### config.mk
export PLATFORM = ihp-sg13g2
export DESIGN_NAME = demux_stream_nch
export DESIGN_NICKNAME = d
export VERILOG_FILES = /design/src/rtl/demux_stream_nch.sv
export SDC_FILE = /design/constraint.sdc
export NUM_CORES = 1
export LEC_CHECK = 0
export BUFFER_PORTS_ARGS = -buffer_cell sg13g2_buf_4
export CORE_ASPECT_RATIO = 1.1
export CORE_MARGIN = 30
export CORE_UTILIZATION = 32
export CTS_CLUSTER_SIZE = 6
export DETAILED_ROUTE_END_ITERATION = 7
export GPL_TIMING_DRIVEN = 0
export PLACE_DENSITY = 0.69
export SLEW_MARGIN = 20
export SYNTH_ARGS = -nofsm -noshare
export SYNTH_HDL_FRONTEND = slang
export SYNTH_SLANG_ARGS = --single-unit
### constraint.sdc
create_clock -name clk -period 1 [get_ports clk]
set_clock_uncertainty 0.15 [all_clocks]
set_input_delay 0.1 -clock clk [delete_from_list [all_inputs] [get_ports clk]]
set_output_delay 0.1 -clock clk [all_outputs]
set_load 0.02 [all_outputs]
### src/rtl/demux_stream_nch.sv
// -----------------------------------------------------------------------------
// demux_stream_nch
//
// Registered 1-to-NUM_CH word demultiplexer with a valid/ready handshake on
// the input side and per-channel valid/ready on the output side. One word is
// held at a time. A pending mask records which channels are still owed that
// word. A new word is accepted as soon as the last owed channel drains,
// including in the same cycle, so throughput is one word per clock.
//
// Parameters
//   WIDTH   data word width in bits (>= 1)
//   NUM_CH  number of output channels (2..16, any value)
//   SELW    select width, derived from NUM_CH (not overridable)
//
// Ports
//   clk        single clock, all state updates on the rising edge
//   rst        synchronous, active-high reset
//   in_valid   source presents a word
//   in_ready   block can take a word this cycle
//   in_data    word to route
//   in_sel     destination channel index
//   in_bcast   (only with DEMUX_STREAM_BCAST_EN) deliver the word to every channel
//   out_valid  per-channel valid, bit k = channel k
//   out_ready  per-channel consumer ready
//   out_data   flattened outputs, channel k at [k*WIDTH +: WIDTH]; idle channels read 0
//   sel_err    one-cycle pulse after a word with in_sel >= NUM_CH was consumed
//
// Optional feature
//   Define DEMUX_STREAM_BCAST_EN to add the in_bcast input. A broadcast word
//   is owed to all channels. Each channel drains on its own ready, and the
//   input reopens only after the last channel has taken the word.
// -----------------------------------------------------------------------------
module demux_stream_nch #(
  parameter  int WIDTH  = 8,
  parameter  int NUM_CH = 4,
  localparam int SELW   = (NUM_CH > 1) ? $clog2(NUM_CH) : 1
) (
  input  logic                    clk,
  input  logic                    rst,
  input  logic                    in_valid,
  output logic                    in_ready,
  input  logic [WIDTH-1:0]        in_data,
  input  logic [SELW-1:0]         in_sel,
`ifdef DEMUX_STREAM_BCAST_EN
  input  logic                    in_bcast,
`endif
  output logic [NUM_CH-1:0]       out_valid,
  input  logic [NUM_CH-1:0]       out_ready,
  output logic [NUM_CH*WIDTH-1:0] out_data,
  output logic                    sel_err
);

  // Two-state view of the holding register: EMPTY when no channel is owed
  // the held word, FULL otherwise.
  localparam logic [0:0] ST_EMPTY = 1'b0;
  localparam logic [0:0] ST_FULL  = 1'b1;

  // The select is compared one bit wider than its own width. That keeps the
  // range test exact even when NUM_CH is a power of two.
  localparam logic [SELW:0] CH_LIMIT = (SELW+1)'(NUM_CH);

  logic [0:0]        state_reg,   state_next;
  logic [NUM_CH-1:0] pend_reg,    pend_next;
  logic [WIDTH-1:0]  data_reg,    data_next;
  logic              sel_err_reg, sel_err_next;

  logic [NUM_CH-1:0] done_mask;
  logic [NUM_CH-1:0] remain_mask;
  logic [NUM_CH-1:0] sel_onehot;
  logic              sel_in_range;
  logic              accept;
  logic              bcast;

`ifdef DEMUX_STREAM_BCAST_EN
  assign bcast = in_bcast;
`else
  assign bcast = 1'b0;
`endif

  // ---------------------------------------------------------------------------
  // Select decode
  // ---------------------------------------------------------------------------
  assign sel_in_range = ({1'b0, in_sel} < CH_LIMIT);

  generate
    for (genvar gi = 0; gi < NUM_CH; gi++) begin : g_decode
      assign sel_onehot[gi] = (in_sel == SELW'(gi));
    end
  endgenerate

  // ---------------------------------------------------------------------------
  // Drain and handshake
  // ---------------------------------------------------------------------------
  // A channel is served when it is owed the word and its consumer is ready.
  // out_ready on an idle channel falls out of the AND and has no effect.
  assign done_mask   = pend_reg & out_ready;
  assign remain_mask = pend_reg & ~done_mask;

  // The input opens when nothing will still be owed after this edge. That
  // allows a word to be taken in the same cycle the last channel drains.
  assign in_ready = (state_reg == ST_EMPTY) || (remain_mask == '0);
  assign accept   = in_valid & in_ready;

  // ---------------------------------------------------------------------------
  // Next-state logic
  // ---------------------------------------------------------------------------
  always_comb begin
    pend_next    = remain_mask;
    data_next    = data_reg;
    sel_err_next = 1'b0;

    if (accept) begin
      if (bcast) begin
        pend_next = '1;
        data_next = in_data;
      end else if (sel_in_range) begin
        // The new word's mask replaces the old one completely. Any channel
        // still owed is already known to be draining on this edge.
        pend_next = sel_onehot;
        data_next = in_data;
      end else begin
        // An unroutable word is consumed and dropped. The previous data
        // stays in the register but is invisible, because pend is zero.
        pend_next    = '0;
        sel_err_next = 1'b1;
      end
    end

    state_next = (pend_next != '0) ? ST_FULL : ST_EMPTY;
  end

  // ---------------------------------------------------------------------------
  // State registers
  // ---------------------------------------------------------------------------
  always_ff @(posedge clk) begin
    if (rst) begin
      state_reg   <= ST_EMPTY;
      pend_reg    <= '0;
      data_reg    <= '0;
      sel_err_reg <= 1'b0;
    end else begin
      state_reg   <= state_next;
      pend_reg    <= pend_next;
      data_reg    <= data_next;
      sel_err_reg <= sel_err_next;
    end
  end

  // ---------------------------------------------------------------------------
  // Outputs: every output comes from a register, with no path from in_data
  // ---------------------------------------------------------------------------
  assign out_valid = pend_reg;
  assign sel_err   = sel_err_reg;

  generate
    for (genvar gi = 0; gi < NUM_CH; gi++) begin : g_out
      // Idle channels read zero, matching the combinational demux this replaces.
      assign out_data[gi*WIDTH +: WIDTH] = pend_reg[gi] ? data_reg : '0;
    end
  endgenerate

endmodule

# After elaboration in Yosys (flattened, before gate mapping)
# Index checks and enable logic that the tools add are counted.
[word_totals]
register_bits = 13
in_bits = 17
[op_classes]
reduce_logical = 4
n_mux = 6
eq_ne = 3
bitwise_logic = 5
[ops]
columns = ["cell", "n"]
rows = [
  ["$mux 8", 4],
  ["$and 4x4->4", 2],
  ["$eq 2x2->1 const B", 2],
  ["$logic_not 4->1", 1],
  ["$mux 4", 1],
  ["$not 4->4", 1],
  ["$reduce_bool 4->1", 1],
  ["$eq 2x1->1 const B", 1],
  ["$logic_not 2->1", 1],
  ["$and 1x1->1", 1],
  ["$logic_or 1x1->1", 1],
  ["$mux 1", 1],
  ["$not 1->1", 1],
]

# Logic depth before layout (Yosys ltp)
# Gate-level depths: netlist of run 1.
[depth]
word_depth = 9
mapped_depth = 6
mapped_depth_nobuf = 5

# Least setup slack after synthesis of run 1
# No wires, ideal clock.
[synth_timing]
path_type = "register -> register"
start = "register pend_reg[1], in the netlist out_valid[1]"
end = "register data_reg[5]"
path_buffers = 1
t_arrival_ps = 884
path_stages_with_launch = 7
required_time_ps = 723
setup_slack_ps = -161
period_less_slack_ps = 1161
cell_sequence = "dfrbpq_1 > nand2b_2 > nand4_1 > a21oi_2 > buf_8 > nand2b_1 > a21oi_2"
[synth_between]
elab_chain_cells = 6
[synth_rtl]
columns = ["item", "line", "text"]
rows = [
  ["from (decl)", "63", "logic [NUM_CH-1:0] pend_reg, pend_next;"],
  ["from (signal assigned)", "143", "pend_reg <= pend_next;"],
  ["$and 4x4->4", "96", "assign done_mask = pend_reg & out_ready;"],
  ["$not 4->4", "97", "assign remain_mask = pend_reg & ~done_mask;"],
  ["$and 4x4->4 (*)", "97", ""],
  ["$logic_not 4->1 (*)", "101", "assign in_ready = (state_reg == ST_EMPTY) || (remain_mask == '0);"],
  ["$logic_or 1x1->1 (*)", "101", ""],
  ["$and 1x1->1 (*)", "102", "assign accept = in_valid & in_ready;"],
  ["to (signal assigned)", "144", "data_reg <= data_next;"],
  ["to (decl)", "64", "logic [WIDTH-1:0] data_reg, data_next;"],
]
# Mark *: on every way between the ends. The rest lies on a longest branch, timed or not.
# A chain may end at the register's enable or synchronous reset.

# Final worst setup path of run 1
[layout_timing]
start = "register pend_reg[2], in the netlist out_valid[2]"
end = "register data_reg[6]"
# The elaborated chain is that of the path after synthesis.

==> results of run 1 <==
[repair_timing]
item / 4_1_cts / 5_1_grt
hold endpoints to repair: 10 / 0
pin swaps: 6 / 6
setup endpoints to repair: 42 / 44
hold buffers: 10 / 0
setup buffers: 14 / 2
resized for setup: 25 / 27
[how the worst max path moves through the flow]
stage | startpoint | end | slack, ns | depth (start not counted)
global placement | out_valid[2] | data_reg[6] | -0.23 | 6
CTS | out_valid[1] | data_reg[6] | -0.11 | 7
global route | out_valid[1] | data_reg[3] | -0.18 | 6
finish | out_valid[2] | data_reg[6] | -0.11 | 7
floorplan | out_valid[2] | data_reg[5] | -0.09 | 6
detailed placement | out_ready[2] | data_reg[6] | -0.41 | 8
[metal layers]
layer   part of all wire  track usage
Metal5                 0            0
Metal4             0.010            0
Metal3              0.45       0.0765
Metal2              0.54        0.112
[layout make-up]
class	count	area [um^2]	share of cell area
timing repair buffer	82	1310	0.424
buffer	3	38.1	0.0123
clock buffer	3	43.5	0.0140
clock inverter	1	5.44	0.00176
sequential	13	644	0.208
inverter	2	10.9	0.00351
tie	14	102	0.0328
multi-input combinational	91	943	0.304
[critical path, delay by kind of cell, from the launching register on]
family          cells  cell delay, ns
buf+inv             2            0.17
flops               1            0.20
simple gates        3            0.28
compound gates      2            0.18
[where the power goes]
part	switching (mW)	internal, mW
registers	0.0214	0.743
logic	0.136	0.192
clock network	0.115	0.114
total	0.272	1.05
[synth_stat cells, drive strengths merged (2+ instances only)]
cell type  count
nand4          5
inv            2
nand2         10
a21oi         14
nor2           8
nor4           2
dfrbpq        13
and2          33
buf            3
nor2b          4
nand2b        13
or2            2
[logic make-up (layout without fill, tap and decap cells)]
logic type             after synthesis  after routing  share of synthesized area
and+or+nand+nor                     77             77                      0.456
buffers and inverters                5             91                     0.0316
AOI/OAI and AO/OA                   14             14                     0.0924
other                                2             14                    0.00936
DFF                                 13             13                      0.411
==> metrics, run 1 <==
diodes inserted 0; starting density of the core 0.328; Peak Freq 901 MHz; Core ar. 0.00472 mm^2; GRT overflow 0; HPWL after detailed placement 4.25 mm; Routed Antenna Nets 0; R2R setup slack -0.11 ns; Hold Slack -0.00160 ns; most frequent cells in the layout 51 x buf_4, 33 x and2_1, 13 x buf_8, 13 x tiehi; Leakage 133 nW; max incr delay on CP 0.20 ns; required time of the critical path 0.90 ns; GRT Util Overall 0.0463; violated checks hold timing, setup timing; Final GP Congestion 0.607; Setup Viol. Count Final 13; die width 126 um; clock net sink count 13; maximum fanout along the worst path 8; final setup margin -0.110 ns; FP Rows 19; fin area 0.00310 mm^2; Synth Warn # 1; Hold WC Path Type in -> reg; H-tree depth 1; worst reg2reg path endpoint data_reg[6]; worst reg-to-reg path cell count 7; most common cell after layout, fill and taps aside buf_4; final cell count without fillers 209; final core occ 0.657; antenna violations before repair 0; Metal4 wire length 59 um; first-pass GRT wire length 8.36 mm; class of the most critical setup path reg -> reg; library cells used by synthesis 18; Clock Tree Buf Depth 2; hold path endpoint out_valid[3]; Pwr Total 1.32 mW; top post-synthesis cells by area dfrbpq_1 41%, and2_1 19%, a21oi_1 6.4%; vias in the first global route 1137; detail-routed net length per standard cell 27.8 um; Post-Syn Area per Cell 14.0 um^2; hold path startpoint rst; dpl cells 182; routed wire length 5.82 mm; Hold Fails Final Rpt 2; Filler Cells Inserted 246; fin nets 227; wire length on Metal3 2.59 mm; PortBufs 53; TritonCTS clock tree done; CP max-delay cell dfrbpq_2; # Taps 0; Power Dens Cells 426 mW/mm^2; Final period util 1.11; clock root buffer buf_4; VDD IR max 7.71 mV; outcome finished with violations; vias post-DR 1045; Layout area overhead 99.9%; max_cap viols 0; TritonRoute pass-1 iters 4; share of layout cells above drive strength 1 0.483; crit-path cells nand2b_2 -> nand4_1 -> a21oi_2 -> buf_8 -> buf_16 -> nand2b_1 -> a21oi_2; largest net degree at the start of global routing 9; drt drc 0; max-fanout violation count 0; Metal2 Routed Length 3.17 mm; number of flip-flops in the largest register 8; top cell type's share of synthesized area 0.411; worst-skew pair later-pin latency 0.18 ns; synthesis-stage register bit count 13; Worst-Margin Slew 0.227 ns; DRC marker count from the first detailed-route iteration 48; Synth Instances 111; Post-Syn Area 0.00155 mm^2; CP Capture Type flop; clock slew at reported path FFs 0.05 ns; CP arrival 1.01 ns; Critical Path Source Type flop; most used cell, CP a21oi_2; Slew Limit Fails 0; RSZ-0062 raised after global routing true; Placed Area 0.00246 mm^2; die area 0.0168 mm^2; predominant post-synthesis flop cell dfrbpq_1; Via density 5.00; hold path depth 3; Tmin final 1.11 ns; num ports 55; slew margin rel. 0.909; TNS Setup -1.09 ns; sequential share of the synthesized area 0.411; CTS Buf Count 3; die height 133 um; pre-CTS setup slack -0.412 ns; Synth area leader dfrbpq_1; r2r startpoint out_valid[2]
No activity file was read; power rests on OpenSTA's default activity.
==> run 2, diff against run 1 <==
CELL_PAD_IN_SITES_DETAIL_PLACEMENT = 1   (was not set)
CELL_PAD_IN_SITES_GLOBAL_PLACEMENT = 2   (was not set)
CORE_UTILIZATION = 23   (was 32)
PLACE_DENSITY = 0.83   (was 0.69)
==> run 2 against run 1 <==
Net effect:
- the run ends with setup timing unresolved
- clock power about the same
- sequential power about the same
- combinational power increased by 5%
- sequential share of layout area decreased by 0.70 points
- largest power group unchanged
==> metrics, run 2 (same netlist as run 1, synthesis figures left out) <==
Clock Tree Buf Depth 2 (unchanged); PortBufs 53 (unchanged); Layout area overhead 107% (was 99.9%); Peak Freq 839 MHz (was 901 MHz); starting density of the core 0.240 (was 0.328); TritonCTS clock tree done (unchanged); slew margin rel. 0.917 (was 0.909); sequential share of power 0.571 (was 0.578); Hold WC Path Type in -> reg (unchanged); GRT Util Overall 0.0415 (was 0.0463); DRC marker count from the first detailed-route iteration 49 (was 48); Via density 5.14 (was 5.00); Leakage 220 nW (was 133 nW); Slew Limit Fails 0 (unchanged); VDD IR max 5.29 mV (was 7.71 mV); Routed Antenna Nets 0 (unchanged); final cell count without fillers 212 (was 209); TritonRoute pass-1 iters 4 (unchanged); die height 146 um (was 133 um); Clk pwr share 0.172 (was 0.173); H-tree depth 1 (unchanged); dpl cells 182 (unchanged); number of flip-flops in the largest register 8 (unchanged); CP Capture Type flop (unchanged); pre-CTS setup slack -0.617 ns (was -0.412 ns); most frequent cells in the layout 39 x buf_4, 30 x and2_1, 24 x buf_8, 13 x buf_1, 13 x tiehi (was 51 x buf_4, 33 x and2_1, 13 x buf_8, 13 x tiehi); required time of the critical path 0.91 ns (was 0.90 ns); Psw 282 uW (was 272 uW); routed wire length 6.38 mm (was 5.82 mm); antenna violations before repair 0 (unchanged); CTS Buf Count 3 (unchanged); share of layout cells above drive strength 1 0.481 (was 0.483); fin nets 230 (was 227); vias post-DR 1090 (was 1045); HPWL after detailed placement 4.93 mm (was 4.25 mm); Hold Fails Final Rpt 0 (was 2); clock net sink count 13 (unchanged); switching share of total power 0.210 (was 0.206); Core ar. 0.00647 mm^2 (was 0.00472 mm^2); die area 0.0202 mm^2 (was 0.0168 mm^2); Logic pwr share 0.257 (was 0.249); diodes inserted 0 (unchanged); Filler Cells Inserted 449 (was 246); GRT overflow 0 (unchanged); # Taps 0 (unchanged); largest net degree at the start of global routing 9 (unchanged); num ports 55 (unchanged); Final period util 1.19 (was 1.11); Int Power 1.06 mW (was 1.05 mW); RSZ-0062 raised after global routing true (unchanged); final setup margin -0.192 ns (was -0.110 ns); class of the most critical setup path reg -> reg (unchanged); first-pass GRT wire length 9.09 mm (was 8.36 mm); Final GP Congestion 0.566 (was 0.607); vias in the first global route 1140 (was 1137); max_cap viols 0 (unchanged); Critical Path Source Type flop (unchanged); die width 138 um (was 126 um); most common cell after layout, fill and taps aside buf_4 (unchanged); Worst-Margin Slew 0.208 ns (was 0.227 ns); violated checks setup timing (was hold timing, setup timing); Power Dens Cells 417 mW/mm^2 (was 426 mW/mm^2); drt drc 0 (unchanged); outcome finished with violations (unchanged); clock slew at reported path FFs 0.05 ns (about the same); detail-routed net length per standard cell 30.1 um (was 27.8 um); max-fanout violation count 0 (unchanged); clock root buffer buf_4 (unchanged); CP arrival 1.10 ns (was 1.01 ns); worst-skew pair later-pin latency 0.18 ns (about the same); TNS Setup -2.50 ns (was -1.09 ns); Tmin final 1.19 ns (was 1.11 ns); maximum fanout along the worst path 8 (unchanged); FP Rows 22 (was 19); Setup Viol. Count Final 20 (was 13)
## run 2: cell types whose count changed in the layout (fill, tap and decap cells not counted), sizes merged
| cell | before | now |
|---|---|---|
| buf | 78 | 82 |
| dlygate4sd3 | 10 | 9 |
## run 2: repair_timing
item,CTS,global route
setup buffers,17,5
endpoints found under the setup margin,42,34
hold buffers,9,0
pin swaps,8,12
endpoints found under the hold margin,9,0
resized for setup,34,38
## run 2: area by class of cell
type	instances	area (um^2)	area share
Timing Repair Buffer	85	1420	0.442
Clock buffer	3	43.5	0.0136
Tie cell	14	102	0.0317
Sequential cell	13	644	0.201
Inverter	2	10.9	0.00339
Clock inverter	1	5.44	0.00170
Buffer	3	38.1	0.0119
Multi-Input combinational cell	91	947	0.295
## run 2: path summary, 6_finish.rpt
check | from | endpoint | slack [ns] | depth (start not counted)
max | out_valid[0] | data_reg[5] | -0.19 | 8
min | in_sel[0] | out_valid[2] | 0.009 | 4
max reg2reg | out_valid[0] | data_reg[5] | -0.19 | 8
min reg2reg | data_reg[6] | data_reg[6] | 0.20 | 2
## run 2: stage by stage
| stage | utilization | cell area [um^2] | power [mW] | hold slack [ns] |
|---|---|---|---|---|
| detailed placement | 0.380 | 2460 | 1.00 | 0.0962 |
| finish | 0.496 | 3210 | 1.34 | 0.00923 |
| global route | 0.496 | 3210 | 1.39 | 0.0160 |
| global placement | 0.373 | 2410 | 0.986 | 0.0947 |
| CTS | 0.457 | 2950 | 1.30 | 0.00145 |
| floorplan | - | 1650 | 0.885 | 0.00272 |
## run 2: power by group through the flow
stage	combinational (mW)	sequential, mW	clock, mW
2_1_floorplan	0.106	0.778	0
3_3_place_gp	0.201	0.785	0
3_5_place_dp	0.225	0.775	0
4_1_cts	0.305	0.764	0.234
5_1_grt	0.368	0.768	0.257
6_report	0.344	0.765	0.230
## run 2: worst max-delay path, cell delays in order (launching register included)
cell	delay, ns
dfrbpq_2	0.20
buf_8	0.07
nand2b_2	0.04
nand4_1	0.18
a21oi_2	0.13
buf_8	0.11
buf_16	0.07
nand2b_1	0.07
a21oi_2	0.05
## run 2: layer usage
layer	routed length, um	vias to the layer above	GRT usage	share of wire
Metal5	0	-	0	0
Metal2	3420	506	0.104	0.54
Metal4	139	0	0.000669	0.022
Metal3	2820	24	0.0662	0.44
Metal1	-	560	-	-
==> run 3, diff against run 2 <==
ABC_AREA = 1   (was not set)
==> run 3 against run 2 <==
Net effect:
- the flow still finishes with violations (setup timing)
- critical path depth rose by 4
- final cell count rose by 25%
- total power fell by 3.5%
- count of clock-buffer cells in the layout did not move
- critical endpoint is now data_reg[0]
- die area rose by 7.4%
- first-iteration DRC count fell by 45%
- wire length fell by 3.7%
- largest power group unchanged
- sequential cell count did not move
- sequential share of layout area fell by 2.4 points
- global-route usage fell by 0.47 points
==> metrics, run 3 <==
final setup margin -0.242 ns (was -0.192 ns); CP arrival 1.15 ns (was 1.10 ns); Via density 4.17 (was 5.14); library cells used by synthesis 18 (unchanged); die width 143 um (was 138 um); Clk pwr share 0.175 (was 0.172); Synth Instances 148 (was 111); RSZ-0062 raised after global routing true (unchanged); Metal4 wire length 0 um (was 139 um); TNS Setup -4.02 ns (was -2.50 ns); switching share of total power 0.198 (was 0.210); PortBufs 53 (unchanged); count leader, synth inv_1 (was and2_1); FP Rows 24 (was 22); Tmin final 1.24 ns (was 1.19 ns); TritonRoute pass-1 iters 4 (unchanged); fin area 0.00365 mm^2 (was 0.00321 mm^2); Core ar. 0.00749 mm^2 (was 0.00647 mm^2); GRT Util Overall 0.0368 (was 0.0415); top post-synthesis cells by area dfrbpq_1 36%, nand2_1 15%, inv_1 13% (was dfrbpq_1 41%, and2_1 19%, a21oi_1 6.4%); clock root buffer buf_4 (unchanged); Layout area overhead 108% (was 107%); HPWL after detailed placement 4.59 mm (was 4.93 mm); most common cell after layout, fill and taps aside buf_4 (unchanged); drt drc 0 (unchanged); die area 0.0217 mm^2 (was 0.0202 mm^2); maximum fanout along the worst path 3 (was 8); max_cap viols 0 (unchanged); Critical Path Source Type flop (unchanged); GRT overflow 0 (unchanged); sequential share of the synthesized area 0.363 (was 0.411); antenna violations before repair 0 (unchanged); CP Capture Type flop (unchanged); vias post-DR 1102 (was 1090); Post-Syn Area per Cell 11.8 um^2 (was 14.0 um^2); Hold WC Path Type in -> reg (unchanged); worst-skew pair later-pin latency 0.18 ns (about the same); Clock Tree Buf Depth 2 (unchanged); Int Power 1.04 mW (was 1.06 mW); top cell type's share of synthesized area 0.363 (was 0.411); clock slew at reported path FFs 0.05 ns (about the same); worst reg2reg path endpoint data_reg[0] (was data_reg[5]); fin nets 282 (was 230); Routed Antenna Nets 0 (unchanged); violated checks setup timing (unchanged); predominant post-synthesis flop cell dfrbpq_1 (unchanged); Leakage 257 nW (was 220 nW); worst reg-to-reg path cell count 12 (was 8); TritonCTS clock tree done (unchanged); required time of the critical path 0.90 ns (was 0.91 ns); Synth Warn # 1 (unchanged); DRC marker count from the first detailed-route iteration 27 (was 49); Worst-Margin Slew 0.176 ns (was 0.208 ns); synthesis-stage register bit count 13 (unchanged); Synth area leader dfrbpq_1 (unchanged); hold path startpoint out_ready[3] (was in_sel[0]); pre-CTS setup slack -0.871 ns (was -0.617 ns); most frequent cells in the layout 39 x buf_4, 29 x inv_1, 23 x nand2_1, 22 x buf_1, 22 x buf_8 (was 39 x buf_4, 30 x and2_1, 24 x buf_8, 13 x buf_1, 13 x tiehi); largest net degree at the start of global routing 9 (unchanged); diodes inserted 0 (unchanged); starting density of the core 0.234 (was 0.240); Post-Syn Area 0.00175 mm^2 (was 0.00155 mm^2); Filler Cells Inserted 537 (was 449); class of the most critical setup path reg -> reg (unchanged); Slew Limit Fails 0 (unchanged); Hold Fails Final Rpt 0 (unchanged); Final period util 1.24 (was 1.19); die height 152 um (was 146 um); hold path depth 4 (unchanged); VDD IR max 3.02 mV (was 5.29 mV); Pwr Total 1.29 mW (was 1.34 mW); clock net sink count 13 (unchanged); sequential share of power 0.594 (was 0.571); Power Dens Cells 354 mW/mm^2 (was 417 mW/mm^2); num ports 55 (unchanged); first-pass GRT wire length 8.50 mm (was 9.09 mm); Peak Freq 805 MHz (was 839 MHz); Psw 256 uW (was 282 uW); H-tree depth 1 (unchanged); most frequent cells after synthesis 43 x inv_1, 37 x nand2_1, 13 x a21oi_1, 13 x dfrbpq_1, 10 x o21ai_1 (was 33 x and2_1, 13 x dfrbpq_1, 11 x a21oi_1); slew margin rel. 0.930 (was 0.917); max-fanout violation count 0 (unchanged); wire length on Metal3 2.58 mm (was 2.82 mm); R2R setup slack -0.24 ns (was -0.19 ns); detail-routed net length per standard cell 23.3 um (was 30.1 um); routed wire length 6.15 mm (was 6.38 mm); number of flip-flops in the largest register 8 (unchanged); CTS Buf Count 3 (unchanged); # Taps 0 (unchanged); Setup Viol. Count Final 29 (was 20); Logic pwr share 0.230 (was 0.257); Final GP Congestion 0.509 (was 0.566); outcome finished with violations (unchanged); hold path endpoint out_valid[3] (was out_valid[2]); Crit. Startpoint out_valid[1] (was out_valid[0]); share of layout cells above drive strength 1 0.481 (about the same); Metal2 Routed Length 3.57 mm (was 3.42 mm); vias in the first global route 1164 (was 1140); Placed Area 0.00266 mm^2 (was 0.00246 mm^2); r2r startpoint out_valid[1] (was out_valid[0])
==> run 3: cell count changes after synthesis, moves of 3 or more <==
cell | previous run | this run
a21oi_2 | 3 | 0
and2_1 | 33 | 0
buf_8 | 1 | 4
inv_1 | 2 | 43
nand2_1 | 8 | 37
nand2_2 | 2 | 5
nand2b_1 | 9 | 0
nand2b_2 | 4 | 0
nand3_1 | 0 | 4
nand4_1 | 5 | 0
nor2_1 | 8 | 3
nor2_2 | 0 | 6
o21ai_1 | 0 | 10
==> run 3: worst max-delay path, cell delays in order (launching register included) <==
cell,delay (ns)
dfrbpq_2,0.22
buf_16,0.08
inv_4,0.02
nor2_2,0.07
nor2_2,0.06
nand2_2,0.04
nand2_2,0.05
nand2_2,0.05
buf_8,0.08
buf_4,0.09
buf_1,0.07
o21ai_1,0.06
a21oi_1,0.08
==> run 3: logic make-up after synthesis <==
logic type | share of synthesized area
compound gates | 0.119
other cells | 0.00828
flops | 0.363
simple gates | 0.265
buf+inv | 0.244
==> run 3: layout make-up <==
class	instances	area, um^2	area share
repair buffers	104	1750	0.481
clock inverters	1	5.44	0.00149
inverters	47	312	0.0855
flip-flops and latches	13	644	0.176
clock buffers	3	43.5	0.0119
multi-input cells	80	737	0.202
tie cells	14	102	0.0278
plain buffers	2	52.6	0.0144
==> run 3: metal layers <==
layer	global-route usage	part of all wire
Metal3	0.0577	0.42
Metal2	0.0924	0.58
Metal4	0	0
Metal5	0	0
==> run 3: power by group through the flow <==
stage          clock (mW)  combinational (mW)  sequential (mW)
3_3_place_gp            0               0.181            0.771
5_1_grt             0.257               0.320            0.772
2_1_floorplan           0              0.0922            0.770
6_report            0.227               0.298            0.768
4_1_cts             0.239               0.274            0.767
3_5_place_dp            0               0.188            0.773
==> run 3: how the worst max path moves through the flow <==
| stage | slack [ns] | cells past startpoint | endpoint |
|---|---|---|---|
| after floorplan | -0.20 | 10 | data_reg[5] |
| after global placement | -0.24 | 10 | data_reg[6] |
| after detailed placement | -0.87 | 13 | data_reg[6] |
| after CTS | -0.22 | 12 | data_reg[6] |
| after global routing | -0.30 | 12 | data_reg[0] |
| final | -0.24 | 12 | data_reg[0] |
==> run 3: metrics by stage <==
step	hold slack [ns]	instances	utilization
global route	0.0223	264	0.487
global placement	0.107	213	0.349
CTS	-0.00162	253	0.454
floorplan	0.00268	160	-
detailed placement	0.108	219	0.355
finish	0.00818	264	0.487
==> run 3: repair_timing <==
action,4_1_cts,5_1_grt
hold endpoints to repair,13,0
setup buffers,23,12
endpoints found under the setup margin,42,29
cloned,0,0
hold buffers,11,0
gates resized for setup,65,33
pin swaps,9,6
